`config.mk`:
```
export PLATFORM = ihp-sg13g2
export DESIGN_NAME = exe_pipe
export DESIGN_NICKNAME = d
export VERILOG_FILES = /design/src/rtl/exe_pkg.sv /design/src/rtl/exe_mul_iter.sv /design/src/rtl/exe_pipe.sv
export SDC_FILE = /design/constraint.sdc
export NUM_CORES = 1
export LEC_CHECK = 0
export BUFFER_PORTS_ARGS = -buffer_cell sg13g2_buf_2
export CAP_MARGIN = 20
export CORE_MARGIN = 35
export CORE_UTILIZATION = 30
export CTS_CLUSTER_DIAMETER = 120
export DETAILED_ROUTE_END_ITERATION = 8
export REMOVE_ABC_BUFFERS = 1
export SETUP_SLACK_MARGIN = 0.02
export SYNTH_ARGS = -nofsm -noshare
export SYNTH_HDL_FRONTEND = slang
export SYNTH_SLANG_ARGS = --single-unit
```
`constraint.sdc`:
```
create_clock -name clk -period 4.87 [get_ports clk]
set_input_delay 0.2435 -clock clk [delete_from_list [all_inputs] [get_ports clk]]
set_output_delay 0.2435 -clock clk [all_outputs]
set_load 0.005 [all_outputs]
```
`src/rtl/exe_pkg.sv`:
```
// Shared types and constants for the execute stage.
// Build macro EXE_MUL_EN adds the MUL state for the iterative multiplier.
package exe_pkg;

  localparam int XLEN_DEF     = 32;
  localparam int ALU_OP_W_DEF = 14;

  // One-hot ALU opcode bit positions
  localparam int ALU_ADD   = 0;
  localparam int ALU_SUB   = 1;
  localparam int ALU_SLL   = 2;
  localparam int ALU_SLT   = 3;
  localparam int ALU_SLTU  = 4;
  localparam int ALU_XOR   = 5;
  localparam int ALU_SRL   = 6;
  localparam int ALU_SRA   = 7;
  localparam int ALU_OR    = 8;
  localparam int ALU_AND   = 9;
  localparam int ALU_LUI   = 10;  // result = imm
  localparam int ALU_AUIPC = 11;  // result = pc + imm
  localparam int ALU_LINK  = 12;  // result = pc + 4
  localparam int ALU_ADDI  = 13;  // result = src1 + imm

  typedef enum logic [1:0] {
    ST_IDLE = 2'd0,
`ifdef EXE_MUL_EN
    ST_MUL  = 2'd2,
`endif
    ST_FULL = 2'd1
  } state_e;

endpackage

```
`src/rtl/exe_mul_iter.sv`:
```
// Radix-2 shift-add multiplier, one partial product per step, low XLEN bits kept.
// Present only when EXE_MUL_EN is defined.
`ifdef EXE_MUL_EN
module exe_mul_iter #(
  parameter int XLEN = 32
) (
  input  logic            clk,
  input  logic            reset,
  input  logic            clear_i,
  input  logic            start_i,
  input  logic            step_i,
  input  logic [XLEN-1:0] a_i,
  input  logic [XLEN-1:0] b_i,
  output logic            done_o,
  output logic [XLEN-1:0] product_o
);

  localparam int CW = $clog2(XLEN);
  localparam logic [CW-1:0] CNT_LAST = CW'(XLEN - 1);

  logic [XLEN-1:0] acc_q, mcand_q, mplier_q;
  logic [CW-1:0]   cnt_q;
  logic [XLEN-1:0] partial_s;

  assign partial_s = acc_q + (mplier_q[0] ? mcand_q : '0);
  assign done_o    = step_i & (cnt_q == CNT_LAST);
  // The final step's sum is forwarded directly so the product is ready on the done cycle.
  assign product_o = partial_s;

  // Accumulator, shifting operands and step counter
  always_ff @(posedge clk or posedge reset) begin
    if (reset) begin
      acc_q    <= '0;
      mcand_q  <= '0;
      mplier_q <= '0;
      cnt_q    <= '0;
    end else if (clear_i) begin
      cnt_q <= '0;
    end else if (start_i) begin
      acc_q    <= '0;
      mcand_q  <= a_i;
      mplier_q <= b_i;
      cnt_q    <= '0;
    end else if (step_i) begin
      acc_q    <= partial_s;
      mcand_q  <= mcand_q << 1;
      mplier_q <= mplier_q >> 1;
      cnt_q    <= done_o ? '0 : cnt_q + CW'(1);
    end else begin
      cnt_q <= cnt_q;
    end
  end

endmodule
`endif

```
`src/rtl/exe_pipe.sv`:
```
// Single-entry execute stage: combinational one-hot ALU, valid/ready on both sides.
// Build macro EXE_MUL_EN enables multi-cycle multiplies through exe_mul_iter.
module exe_pipe
  import exe_pkg::*;
#(
  parameter int XLEN     = XLEN_DEF,
  parameter int ALU_OP_W = ALU_OP_W_DEF
) (
  input  logic                clk,
  input  logic                reset,
  input  logic                flush,
  input  logic                left_valid,
  output logic                left_ready,
  input  logic [XLEN-1:0]     in_pc,
  input  logic [31:0]         in_inst,
  input  logic [XLEN-1:0]     in_src1,
  input  logic [XLEN-1:0]     in_src2,
  input  logic [XLEN-1:0]     in_imm,
  input  logic [ALU_OP_W-1:0] in_alu_op,
  input  logic                in_is_mul,
  input  logic                in_wreg_en,
  input  logic [4:0]          in_wreg_index,
  output logic                right_valid,
  input  logic                right_ready,
  output logic [XLEN-1:0]     out_pc,
  output logic [31:0]         out_inst,
  output logic [XLEN-1:0]     out_result,
  output logic                out_wreg_en,
  output logic [4:0]          out_wreg_index,
  output logic                busy
);

  localparam int SHW = $clog2(XLEN);
  localparam logic [XLEN-1:0] PC_STEP = XLEN'(32'd4);

  state_e          state_q, state_d;
  logic [XLEN-1:0] out_pc_q, out_pc_d, out_result_q, out_result_d;
  logic [31:0]     out_inst_q, out_inst_d;
  logic            out_wreg_en_q, out_wreg_en_d;
  logic [4:0]      out_wreg_index_q, out_wreg_index_d;
  logic            left_ready_s, left_fire_s, right_fire_s, slt_s, sltu_s;
  logic [SHW-1:0]  shamt_s;
  logic [XLEN-1:0] sra_s, alu_res_s;

  function automatic logic [XLEN-1:0] sel(input logic en, input logic [XLEN-1:0] v);
    return en ? v : '0;
  endfunction

  assign shamt_s = in_src2[SHW-1:0];
  assign slt_s   = $signed(in_src1) < $signed(in_src2);
  assign sltu_s  = in_src1 < in_src2;
  assign sra_s   = $signed(in_src1) >>> shamt_s;

  // One-hot ALU as an AND-OR mux; unselected lanes contribute zero
  always_comb begin
    alu_res_s = sel(in_alu_op[ALU_ADD],   in_src1 + in_src2)
              | sel(in_alu_op[ALU_SUB],   in_src1 - in_src2)
              | sel(in_alu_op[ALU_SLL],   in_src1 << shamt_s)
              | sel(in_alu_op[ALU_SLT],   {{(XLEN-1){1'b0}}, slt_s})
              | sel(in_alu_op[ALU_SLTU],  {{(XLEN-1){1'b0}}, sltu_s})
              | sel(in_alu_op[ALU_XOR],   in_src1 ^ in_src2)
              | sel(in_alu_op[ALU_SRL],   in_src1 >> shamt_s)
              | sel(in_alu_op[ALU_SRA],   sra_s)
              | sel(in_alu_op[ALU_OR],    in_src1 | in_src2)
              | sel(in_alu_op[ALU_AND],   in_src1 & in_src2)
              | sel(in_alu_op[ALU_LUI],   in_imm)
              | sel(in_alu_op[ALU_AUIPC], in_pc + in_imm)
              | sel(in_alu_op[ALU_LINK],  in_pc + PC_STEP)
              | sel(in_alu_op[ALU_ADDI],  in_src1 + in_imm);
  end

`ifdef EXE_MUL_EN
  logic            mul_start_s, mul_done_s;
  logic [XLEN-1:0] mul_prod_s;

  exe_mul_iter #(.XLEN(XLEN)) u_mul (
    .clk       (clk),
    .reset     (reset),
    .clear_i   (flush),
    .start_i   (mul_start_s),
    .step_i    (state_q == ST_MUL),
    .a_i       (in_src1),
    .b_i       (in_src2),
    .done_o    (mul_done_s),
    .product_o (mul_prod_s)
  );

  assign busy = (state_q == ST_MUL);
`else
  logic unused_is_mul_s;
  assign unused_is_mul_s = in_is_mul;
  assign busy = 1'b0;
`endif

  assign left_ready_s = ~flush & ((state_q == ST_IDLE) | ((state_q == ST_FULL) & right_ready));
  assign left_fire_s  = left_valid & left_ready_s;
  assign right_fire_s = (state_q == ST_FULL) & right_ready;

  // Next-state and output-register load; flush overrides every other event
  always_comb begin
    state_d          = state_q;
    out_pc_d         = out_pc_q;
    out_inst_d       = out_inst_q;
    out_result_d     = out_result_q;
    out_wreg_en_d    = out_wreg_en_q;
    out_wreg_index_d = out_wreg_index_q;
`ifdef EXE_MUL_EN
    mul_start_s      = 1'b0;
`endif
    if (flush) begin
      state_d = ST_IDLE;
    end else begin
      case (state_q)
        ST_IDLE, ST_FULL: begin
          if (left_fire_s) begin
            out_pc_d         = in_pc;
            out_inst_d       = in_inst;
            out_wreg_en_d    = in_wreg_en;
            out_wreg_index_d = in_wreg_index;
`ifdef EXE_MUL_EN
            if (in_is_mul) begin
              state_d     = ST_MUL;
              mul_start_s = 1'b1;
            end else begin
              state_d      = ST_FULL;
              out_result_d = alu_res_s;
            end
`else
            state_d      = ST_FULL;
            out_result_d = alu_res_s;
`endif
          end else if (right_fire_s) begin
            state_d = ST_IDLE;
          end else begin
            state_d = state_q;
          end
        end
`ifdef EXE_MUL_EN
        ST_MUL: begin
          if (mul_done_s) begin
            state_d      = ST_FULL;
            out_result_d = mul_prod_s;
          end else begin
            state_d = ST_MUL;
          end
        end
`endif
        default: state_d = ST_IDLE;
      endcase
    end
  end

  // State and output payload registers
  always_ff @(posedge clk or posedge reset) begin
    if (reset) begin
      state_q          <= ST_IDLE;
      out_pc_q         <= '0;
      out_inst_q       <= '0;
      out_result_q     <= '0;
      out_wreg_en_q    <= 1'b0;
      out_wreg_index_q <= '0;
    end else begin
      state_q          <= state_d;
      out_pc_q         <= out_pc_d;
      out_inst_q       <= out_inst_d;
      out_result_q     <= out_result_d;
      out_wreg_en_q    <= out_wreg_en_d;
      out_wreg_index_q <= out_wreg_index_d;
    end
  end

  assign left_ready     = left_ready_s;
  assign right_valid    = (state_q == ST_FULL);
  assign out_pc         = out_pc_q;
  assign out_inst       = out_inst_q;
  assign out_result     = out_result_q;
  assign out_wreg_en    = out_wreg_en_q;
  assign out_wreg_index = out_wreg_index_q;

endmodule

```
==> results of run 1 <==
power by group through the flow:
stage	clock [W]	combinational (W)	sequential, W
3_3_place_gp	0	0.00114	0.00129
6_report	0.000794	0.00116	0.00128
4_1_cts	0.000821	0.00115	0.00128
2_1_floorplan	0	0.000650	0.00129
3_5_place_dp	0	0.00115	0.00129
5_1_grt	0.000853	0.00127	0.00129
metal layers:
layer   up-vias  part of all wire [%]  global-route usage, %
Metal5        -                  0.19                      0
Metal4       20                   5.5                  0.280
Metal3      713                    46                   14.1
Metal2     8521                    48                   19.9
Metal1     8969                     -                      -
through the flow:
step                instance area, um^2  cells  worst slack, ns  hold slack [ns]  utilization (%)
floorplan                         26300   2150             1.75            0.270                -
global placement                  30600   2660             1.55            0.271             31.4
detailed placement                30600   2660             1.49            0.278             31.4
CTS                               31400   2686             1.78           0.0827             32.2
global route                      31400   2686             1.50           0.0895             32.2
finish                            31400   2686             1.79            0.140             32.2
flip-flops by register name (all words and copies together) (netlist names):
name            cells
out_wreg_index      5
out_wreg_en         1
state_q             1
out_result         32
out_inst           32
out_pc             32
logic make-up after synthesis:
kind of cell,count (synthesis)
other,1
AND/OR/NAND/NOR,900
AO/OA/AOI/OAI,649
flip-flops,103
buffers and inverters,425
multiplexers,175
XOR/XNOR,205
cell type report:
cell class	count	share of cell area, %
inverters	117	2.03
tie cells	1	0.0231
multi-input cells	1929	65.8
clock inverters	9	0.156
clock buffers	17	2.46
repair buffers	510	13.5
flip-flops and latches	103	16.1
synth_stat cells, types with 51 or more instances:
| cell type | number | share of area, % |
|---|---|---|
| and2_1 | 51 | 1.6 |
| nand3_1 | 78 | 2.4 |
| xor2_1 | 62 | 3.0 |
| a22oi_1 | 83 | 3.0 |
| nor2_1 | 232 | 5.7 |
| nand2_1 | 232 | 5.7 |
| mux2_1 | 167 | 10 |
| o21ai_1 | 222 | 6.8 |
| a21oi_1 | 201 | 6.1 |
| a221oi_1 | 91 | 4.4 |
| dfrbpq_1 | 103 | 17 |
| nand2b_1 | 58 | 1.8 |
| inv_1 | 116 | 2.1 |
| xnor2_1 | 143 | 7.0 |
| buf_1 | 190 | 4.6 |
worst max-delay path by stage:
stage,from,to,slack [ns]
floorplan,right_ready,out_result[30]$_DFFE_PP0P_,1.75
global placement,in_pc[3],out_result[31]$_DFFE_PP0P_,1.55
detailed placement,in_imm[0],out_result[29]$_DFFE_PP0P_,1.49
CTS,in_imm[0],out_result[29]$_DFFE_PP0P_,1.78
global route,in_imm[0],out_result[29]$_DFFE_PP0P_,1.50
finish,in_pc[3],out_result[31]$_DFFE_PP0P_,1.79
==> impl_summary.txt, run 1 <==
----------------------------------------------------
[Run status]
  Result of the run ... complete, but fails checks
  Failing checks ... fanout limit

[Yosys]
  Complex-gate fraction of the synthesized area ... 22.7%
  Portion of the post-synthesis area used by sequential elements ... 17.0%
  Mean instance size in the synthesized netlist ... 12.1 um^2
  XOR/XNOR share of the synthesized area ... 10.0%
  Main combinational cell family by area after synthesis ... simple AND/OR/NAND/NOR gates
  Multiplexer area fraction after synthesis ... 11.0%
  Number of synthesized register bits ... 103
  Number of library cell types mapped by synthesis ... 44
  Fraction of the mapped netlist area in simple logic gates ... 25.9%
  Combined area of all synthesized cells ... 0.0297 mm^2
  Instance count of the mapped netlist ... 2458
  Dominant register cell in the synthesized netlist ... dfrbpq_1
  Total of warnings raised by yosys ... 1

[Cells and area]
  Register Area ... 0.00505 mm^2
  Most frequent cells in the layout ... buf_2 (288), nor2_1 (232), nand2_1 (232)
  Most common cell after layout, fill and taps aside ... buf_2
  P&R area growth vs syn ... 5.74%
  Ant diodes ... 0
  Fraction of layout instances using a drive strength above 1 ... 12.4%
  Count of filler cells inserted in the layout ... 6794
  Number of nets in the finished design ... 2865
  Area used by multi-input combinational logic ... 0.0207 mm^2

[STA]
  Max-fanout violation count ... 1
  Post-route clock skew ... 0.00892 ns
  Post-layout minimum cycle time ... 3.08 ns
  Unrepaired setup endpoints after global routing ... no
  Worst Tran Pin Value ... 0.539 ns
  Achievable clock frequency ... 325 MHz
  Aggregate negative setup slack ... 0 ns
  Total count of max-transition violations in the final report ... 0
  Post-route fraction of the period consumed by the critical path ... 63.3%
  Worst slew margin relative to its limit ... 78.5%
  Fin. Hold Viols ... 0
  Number of endpoints failing setup at the final stage ... 0

[Routing]
  Vias post-DR ... 18.2k
  Detailed-routing wirelength on Metal2 ... 47.8 mm
  Detailed Route Iter0 Violations ... 1485
  Via/cell ratio ... 6.78
  Drt total wl ... 99.3 mm
  Detail Route Metal4 WL ... 5.44 mm
  Routed length on Metal3 ... 45.9 mm
  WL per Instance ... 37.0 um
  Count of TritonRoute iterations in the first routing pass ... 5
  Drt drc ... 0
  Number of antenna-violating nets in the routed design ... 0

[Die]
  Tapcells inserted ... 0
  Die Height ... 385 um
  Total number of placement rows ... 82
  Chip width ... 385 um
  Number of top-level pins ... 291
  Total die area ... 0.148 mm^2
  Floorplan core area ... 0.0975 mm^2
  Initial standard-cell utilization of the core ... 30.5%

[Critical path]
  Slowest cell delay on critical path ... 0.38 ns
  Critical register-to-register path startpoint ... state_q[0]$_DFFE_PP0P_
  Critical path start-end classification ... input port to flip-flop
  Critical-path maximum fanout ... 8
  Buffering stage count on the worst path with inverters included ... 1
  Critical Path Sink Type ... flip-flop
  Data required time of the critical path ... 4.97 ns
  Critical path data arrival time ... 3.18 ns
  Critical Path Slowest Stage Cell ... nand4_1
  Register-to-Register Setup Slack ... 2.40 ns
  List of cells traversed by the critical path ... buf_2 -> and4_2 -> and4_2 -> and4_2 -> nand4_1 -> nor3_2 -> nand4_1 -> nor3_2 -> nand2_2 -> xnor2_1 -> a221oi_1 -> nand4_1 -> a221oi_1 -> a22oi_1
  Worst path top cell family by delay ... simple AND/OR/NAND/NOR gates
  Reg2Reg Depth ... 9
  Instance count on the critical path ... 14
  Worst flop-to-flop path endpoint ... out_inst[26]$_DFFE_PP0P_
  CP Launch Type ... input port

[Power]
  Areal power density over the cells ... 103 mW/mm^2
  Cell-internal power ... 0.00224 W
  Relative contribution of combinational cells to total power ... 35.8%
  Power share of the clock group ... 24.6%
  Fraction of power spent switching nets ... 30.6%
  Leakage power ... 4220 nW
  Total chip power ... 0.00323 W
  Sequential share of power ... 39.6%
  Highest ir drop seen on vdd ... 0.00238 V
  Net switching power figure ... 0.000990 W

[Clock network]
  Hold-fix buffers, CTS ... 0
  Sink Count ... 103
  Root buf cell ... buf_16
  Cts repair resizes ... 0
  TritonCTS clock tree ... built
  Clock transition time at the flip-flop clock pins of the worst setup and hold paths ... 0.03 ns
  # Post-CTS Setup Buffers ... 0
  Number of buffers created by CTS ... 17
  Maximum buffer depth of the clock tree ... 2
  Latest clock arrival within the worst-skew pair ... 0.24 ns
  H-tree depth reported by CTS ... 4

[Global routing]
  Leftover overflow at the end of global routing ... 0
  Global-route wire length before repair ... 140 mm
  Pin count of the biggest net entering global routing ... 17
  Overall Global Routing Usage ... 8.43%
  Via count of the first global-routing pass ... 17.8k
  Number of antenna violations at the first check in global routing ... 0

[Hold path]
  Endpoint with the worst hold slack ... state_q[0]$_DFFE_PP0P_
  Path category of the worst min-delay check ... input port to flip-flop
  Worst hold start ... flush
  Cell depth of the worst min-delay path ... 2

[Place]
  HPWL after detailed placement ... 85.5 mm
  IO Port Bufs ... 288
  Placer's final routability congestion estimate ... 0.600

[Job]
  Max-capacitance violation count ... 0

----------------------------------------------------
(Power assumes the default switching activity.)
==> inputs of run 2 (changes only) <==
Clock period 4.87 ns to 3.19 ns, I/O delays scaled along.
==> run 2 against run 1 <==
The run still ends with fanout limit unresolved; combinational power rose by 57%; hold slack lost 0.022 ns; sequential power up 52%; core utilization increased by 0.87 points; critical path depth up 2; critical path type unchanged; largest cell class unchanged; cell count grew 2.3%.
==> impl_summary.txt, run 2 (same netlist as run 1, synthesis figures left out) <==
----------------------------------------------------
[Run status]
  Result of the run ... complete, but fails checks
  Failing checks ... fanout limit

[STA]
  Worst slew margin relative to its limit ... 82.4%
  Post-route fraction of the period consumed by the critical path ... 87.6%
  Fin. Hold Viols ... 0
  Achievable clock frequency ... 358 MHz
  Post-layout minimum cycle time ... 2.79 ns
  Post-route clock skew ... 0.0465 ns
  Aggregate negative setup slack ... 0 ns
  Total count of max-transition violations in the final report ... 0
  Worst Tran Pin Value ... 0.443 ns
  Unrepaired setup endpoints after global routing ... no
  Worst-case hold slack ... 0.118 ns
  Max-fanout violation count ... 1
  Number of endpoints failing setup at the final stage ... 0

[Routing]
  Detail Route Metal4 WL ... 6.31 mm
  WL per Instance ... 36.9 um
  Detailed-routing wirelength on Metal2 ... 48.3 mm
  Routed length on Metal3 ... 46.6 mm
  Drt total wl ... 102 mm
  Via/cell ratio ... 6.82
  Vias post-DR ... 18.7k
  Number of antenna-violating nets in the routed design ... 0
  Count of TritonRoute iterations in the first routing pass ... 5
  Detailed Route Iter0 Violations ... 1476
  Drt drc ... 0

[Clock network]
  TritonCTS clock tree ... built
  Maximum buffer depth of the clock tree ... 2
  Latest clock arrival within the worst-skew pair ... 0.27 ns
  Number of buffers created by CTS ... 17
  # Post-CTS Setup Buffers ... 0
  H-tree depth reported by CTS ... 4
  Clock transition time at the flip-flop clock pins of the worst setup and hold paths ... 0.03 ns
  Sink Count ... 103
  Root buf cell ... buf_16

[Power]
  Highest ir drop seen on vdd ... 0.00330 V
  Leakage power ... 4190 nW
  Fraction of power spent switching nets ... 30.6%
  Net switching power figure ... 0.00153 W
  Power share of the clock group ... 24.3%
  Relative contribution of combinational cells to total power ... 36.4%
  Areal power density over the cells ... 155 mW/mm^2
  Cell-internal power ... 0.00345 W
  Sequential share of power ... 39.2%

[Critical path]
  Critical Path Sink Type ... flip-flop
  Critical path start-end classification ... input port to flip-flop
  Timing endpoint of the critical path ... out_result[30]$_DFFE_PP0P_
  Critical register-to-register path startpoint ... state_q[0]$_DFFE_PP0P_
  CP Launch Type ... input port
  Worst Setup SP ... in_pc[16]
  Critical-path maximum fanout ... 8
  Data required time of the critical path ... 3.33 ns
  Register-to-Register Setup Slack ... 1.14 ns
  Worst flop-to-flop path endpoint ... out_result[14]$_DFFE_PP0P_
  Reg2Reg Depth ... 11
  Critical path data arrival time ... 2.93 ns

[Job]
  Max-capacitance violation count ... 0

[Cells and area]
  Ant diodes ... 0
  Area used by multi-input combinational logic ... 0.0207 mm^2
  Most frequent cells in the layout ... buf_2 (292), buf_1 (239), nor2_1 (232), nand2_1 (232), o21ai_1 (222)
  Number of nets in the finished design ... 2928
  Most common cell after layout, fill and taps aside ... buf_2
  P&R area growth vs syn ... 8.59%
  Fraction of layout instances using a drive strength above 1 ... 12.3%
  Register Area ... 0.00505 mm^2
  Count of filler cells inserted in the layout ... 6724

[Global routing]
  Overall Global Routing Usage ... 8.57%
  Number of antenna violations at the first check in global routing ... 0
  Leftover overflow at the end of global routing ... 0
  Pin count of the biggest net entering global routing ... 17
  Via count of the first global-routing pass ... 18.1k
  Global-route wire length before repair ... 143 mm

[Place]
  IO Port Bufs ... 288
  Placer's final routability congestion estimate ... 0.590
  HPWL after detailed placement ... 86.7 mm

[Die]
  Chip width ... 385 um
  Total number of placement rows ... 82
  Tapcells inserted ... 0
  Floorplan core area ... 0.0975 mm^2
  Die Height ... 385 um
  Total die area ... 0.148 mm^2
  Number of top-level pins ... 291
  Initial standard-cell utilization of the core ... 30.5%

[Hold path]
  Path category of the worst min-delay check ... input port to flip-flop

----------------------------------------------------
## run 2: worst min path at each step
stage / to / slack (ns) / from / cells after the start
global placement: out_pc[13]$_DFFE_PP0P_ / 0.27 / out_pc[13]$_DFFE_PP0P_ / 2
finish: out_wreg_index[3]$_DFFE_PP0P_ / 0.12 / in_wreg_index[3] / 2
global route: out_inst[24]$_DFFE_PP0P_ / 0.008 / in_inst[24] / 2
detailed placement: out_pc[13]$_DFFE_PP0P_ / 0.28 / out_pc[13]$_DFFE_PP0P_ / 2
CTS: state_q[0]$_DFFE_PP0P_ / 0.02 / flush / 2
floorplan: state_q[0]$_DFFE_PP0P_ / 0.22 / flush / 1
## run 2: area by class of cell
type | count | share of cell area [%]
clock buffer | 17 | 2.39
tie | 1 | 0.0225
clock inverter | 9 | 0.152
inverter | 117 | 1.98
sequential | 103 | 15.7
multi-input combinational | 1929 | 64.1
timing repair buffer | 573 | 15.7
## run 2: worst max-delay path, cell delays in order
cell and delay [ns]:
dlygate4sd3_1 0.37, buf_2 0.14, nand2_1 0.06, nand3_1 0.10, a21oi_1 0.14, nand2_1 0.12
or4_1 0.31, a21oi_1 0.15, a21oi_2 0.08, a221oi_1 0.40, nor3_1 0.17, nor4_2 0.26
or4_1 0.16, nand4_1 0.13, a22oi_1 0.11, o21ai_1 0.08
## run 2: what timing repair did
action	CTS	global route
endpoints found under the setup margin	0	0
endpoints found under the hold margin	0	41
hold buffers	0	41
gates resized for setup	0	0
## run 2: metrics by stage
stage / area [um^2] / instances / setup slack (ns) / total power, W / util (%)
after floorplan: 26300 / 2150 / 0.155 / 0.00296 / -
after global routing: 32200 / 2749 / 0.476 / 0.00530 / 33.1
after CTS: 31600 / 2708 / 0.556 / 0.00499 / 32.4
after global placement: 30700 / 2682 / 0.262 / 0.00372 / 31.6
final: 32200 / 2749 / 0.395 / 0.00498 / 33.1
after detailed placement: 30700 / 2682 / 0.241 / 0.00373 / 31.6
## run 2: routing by layer
layer,global-route usage (%),part of all wire (%),vias to the layer above
Metal5,0,0.29,-
Metal1,-,-,9087
Metal2,20.2,48,8810
Metal3,14.4,46,812
Metal4,0.238,6.2,36
## run 2: power by group through the flow
stage	Sequential (W)	Clock [W]	Combinational [W]
4_1_cts	0.00196	0.00126	0.00177
6_report	0.00195	0.00121	0.00182
3_5_place_dp	0.00197	0	0.00177
2_1_floorplan	0.00197	0	0.000993
3_3_place_gp	0.00196	0	0.00176
5_1_grt	0.00197	0.00134	0.00199
==> inputs of run 3 (changes only) <==
Settings changed: ABC_AREA from default to 1.
==> run 3 against run 2 <==
The flow finishes with violations (fanout limit, setup timing); clock-buffer cell count is the same; synthesized area fell by 8.2%; critical path type unchanged; critical endpoint is now out_result[12]$_DFFE_PP0P_; clock skew down 0.0055 ns.
==> impl_summary.txt, run 3 <==
----------------------------------------------------
[Clock network]
  H-tree depth reported by CTS ... 4
  Sink Count ... 103
  Root buf cell ... buf_16
  Latest clock arrival within the worst-skew pair ... 0.28 ns
  Maximum buffer depth of the clock tree ... 2
  Number of buffers created by CTS ... 17
  Clock transition time at the flip-flop clock pins of the worst setup and hold paths ... 0.03 ns
  TritonCTS clock tree ... built

[Run status]
  Failing checks ... fanout limit, setup timing
  Result of the run ... complete, but fails checks

[Place]
  Placement-stage worst setup slack ... -0.372 ns
  IO Port Bufs ... 288
  HPWL after detailed placement ... 83.5 mm
  Placer's final routability congestion estimate ... 0.602

[Die]
  Total die area ... 0.138 mm^2
  Die Height ... 371 um
  Tapcells inserted ... 0
  Chip width ... 371 um
  Floorplan core area ... 0.0887 mm^2
  Initial standard-cell utilization of the core ... 30.7%
  Total number of placement rows ... 78
  Number of top-level pins ... 291

[STA]
  Unrepaired setup endpoints after global routing ... yes
  Post-route clock skew ... 0.0410 ns
  Max-fanout violation count ... 1
  Worst slew margin relative to its limit ... 83.7%
  Achievable clock frequency ... 290 MHz
  Fin. Hold Viols ... 0
  Worst-case hold slack ... 0.133 ns
  Worst Tran Pin Value ... 0.408 ns
  Post-layout minimum cycle time ... 3.45 ns
  Worst-case setup margin in the final layout ... -0.256 ns
  Total count of max-transition violations in the final report ... 0
  Number of endpoints failing setup at the final stage ... 9
  Post-route fraction of the period consumed by the critical path ... 108%

[Yosys]
  Portion of the post-synthesis area used by sequential elements ... 18.5%
  Synth area leaders ... dfrbpq_1 (19%), nand2_1 (18%), a21oi_1 (8.9%)
  Number of synthesized register bits ... 103
  Instance count of the mapped netlist ... 2669
  Number of library cell types mapped by synthesis ... 35
  Dominant register cell in the synthesized netlist ... dfrbpq_1
  Combined area of all synthesized cells ... 0.0272 mm^2
  Share of the synthesized area in the top cell type ... 18.5%
  Most frequent cell after synthesis ... nand2_1
  Leading area contributor after synthesis ... dfrbpq_1
  Total of warnings raised by yosys ... 1
  Top post-synthesis cells by count ... nand2_1 (658), inv_1 (384), a21oi_1 (266)
  Mean instance size in the synthesized netlist ... 10.2 um^2

[Cells and area]
  Number of nets in the finished design ... 3688
  Most common cell after layout, fill and taps aside ... nand2_1
  Core occupancy in the finished layout ... 39.2%
  Fraction of layout instances using a drive strength above 1 ... 14.1%
  Most frequent cells in the layout ... nand2_1 (631), buf_1 (599), inv_1 (390)
  Ant diodes ... 0
  P&R area growth vs syn ... 27.6%

[Critical path]
  Cell repeated most along the worst path ... buf_1
  Slowest cell delay on critical path ... 0.17 ns
  Critical Path Sink Type ... flip-flop
  Critical-path maximum fanout ... 3
  Data required time of the critical path ... 3.29 ns
  Critical Path Slowest Stage Cell ... a221oi_1
  Critical path start-end classification ... input port to flip-flop
  CP Launch Type ... input port
  Critical path data arrival time ... 3.55 ns

[Routing]
  Vias post-DR ... 21.0k
  Count of TritonRoute iterations in the first routing pass ... 5
  Drt total wl ... 103 mm
  Detailed Route Iter0 Violations ... 1489
  WL per Instance ... 29.2 um
  Via/cell ratio ... 5.99
  Number of antenna-violating nets in the routed design ... 0
  Drt drc ... 0

[Global routing]
  Overall Global Routing Usage ... 9.22%
  Leftover overflow at the end of global routing ... 0
  Global-route wire length before repair ... 143 mm
  Via count of the first global-routing pass ... 19.6k
  Pin count of the biggest net entering global routing ... 17
  Number of antenna violations at the first check in global routing ... 0

[Hold path]
  Path category of the worst min-delay check ... input port to flip-flop

[Power]
  Highest ir drop seen on vdd ... 0.00743 V
  Leakage power ... 3490 nW
  Areal power density over the cells ... 144 mW/mm^2

[Job]
  Max-capacitance violation count ... 0

----------------------------------------------------
-- run 3: cell types whose count changed after synthesis, moves of 45 or more --
cell and delta:
nand2_1 +426, a221oi_1 -66, buf_2 -47, a21oi_1 +65, or2_1 -46, xnor2_1 -128
buf_1 -71, nand3_1 +103, xor2_1 -57, inv_1 +268, and2_1 -45, mux2_1 -105
-- run 3: worst paths after layout --
check,slack (ns),from,cells past startpoint,endpoint
max,-0.26,in_imm[0],45,out_result[12]$_DFFE_PP0P_
min,0.13,in_inst[24],2,out_inst[24]$_DFFE_PP0P_
max reg2reg,1.05,state_q[0]$_DFFE_PP0P_,9,out_result[12]$_DFFE_PP0P_
min reg2reg,0.29,out_result[21]$_DFFE_PP0P_,2,out_result[21]$_DFFE_PP0P_
max in group asynchronous,2.24,reset,5,out_result[26]$_DFFE_PP0P_
min in group asynchronous,0.28,reset,3,out_inst[21]$_DFFE_PP0P_
-- run 3: kinds of logic after synthesis --
| kind of cell | after synthesis | share of synthesized area (%) |
|---|---|---|
| buffers and inverters | 589 | 15.8 |
| xor gates and xnor gates | 20 | 1.07 |
| and+or+nand+nor | 1345 | 41.0 |
| AOI/OAI and AO/OA | 549 | 19.5 |
| muxes | 62 | 4.13 |
| DFF | 103 | 18.5 |
| other | 1 | 0.0266 |
-- run 3: metal layers --
metal,track usage [%],wire length (um),up-vias
Metal4,0.571,8290,31
Metal5,0.0714,447,-
Metal3,15.7,47100,1058
Metal2,21.0,46600,9563
Metal1,-,-,10400
-- run 3: where the power goes --
part / internal, W / switching, W
clock: 0.000782 / 0.000428
sequential: 0.00190 / 0.0000521
combinational: 0.000774 / 0.00106
-- run 3: final cells by class --
class / count / area, um^2
Multi-Input combinational cell: 1976 / 18100
Inverter: 430 / 2440
Clock buffer: 17 / 771
Clock inverter: 9 / 49.0
Tie cell: 1 / 7.26
Timing Repair Buffer: 973 / 8360
Sequential cell: 103 / 5050
Fill cell: 6101 / 54000
-- run 3: repair_timing --
action | in CTS | in global routing
endpoints found under the setup margin | 5 | 14
hold buffers | 9 | 53
pin swaps | 10 | 34
setup buffers | 225 | 75
hold endpoints to repair | 9 | 51
resized for setup | 8 | 62
gates cloned | 0 | 0
-- run 3: critical path: cells and delay by family --
kind                   cells  cell delay [ns]
AND/OR/NAND/NOR           13             1.14
AO/OA/AOI/OAI              4             0.43
buffers and inverters     28             1.82
-- run 3: stage by stage --
step	cells	cell area, um^2	TNS [ns]	power [W]
after floorplan	2510	25400	-9.30	0.00283
after global placement	3171	30700	-1.42	0.00352
after detailed placement	3171	30700	-2.02	0.00354
after CTS	3431	33400	-0.0565	0.00491
after global routing	3509	34800	-2.44	0.00533
final	3509	34800	-1.29	0.00500
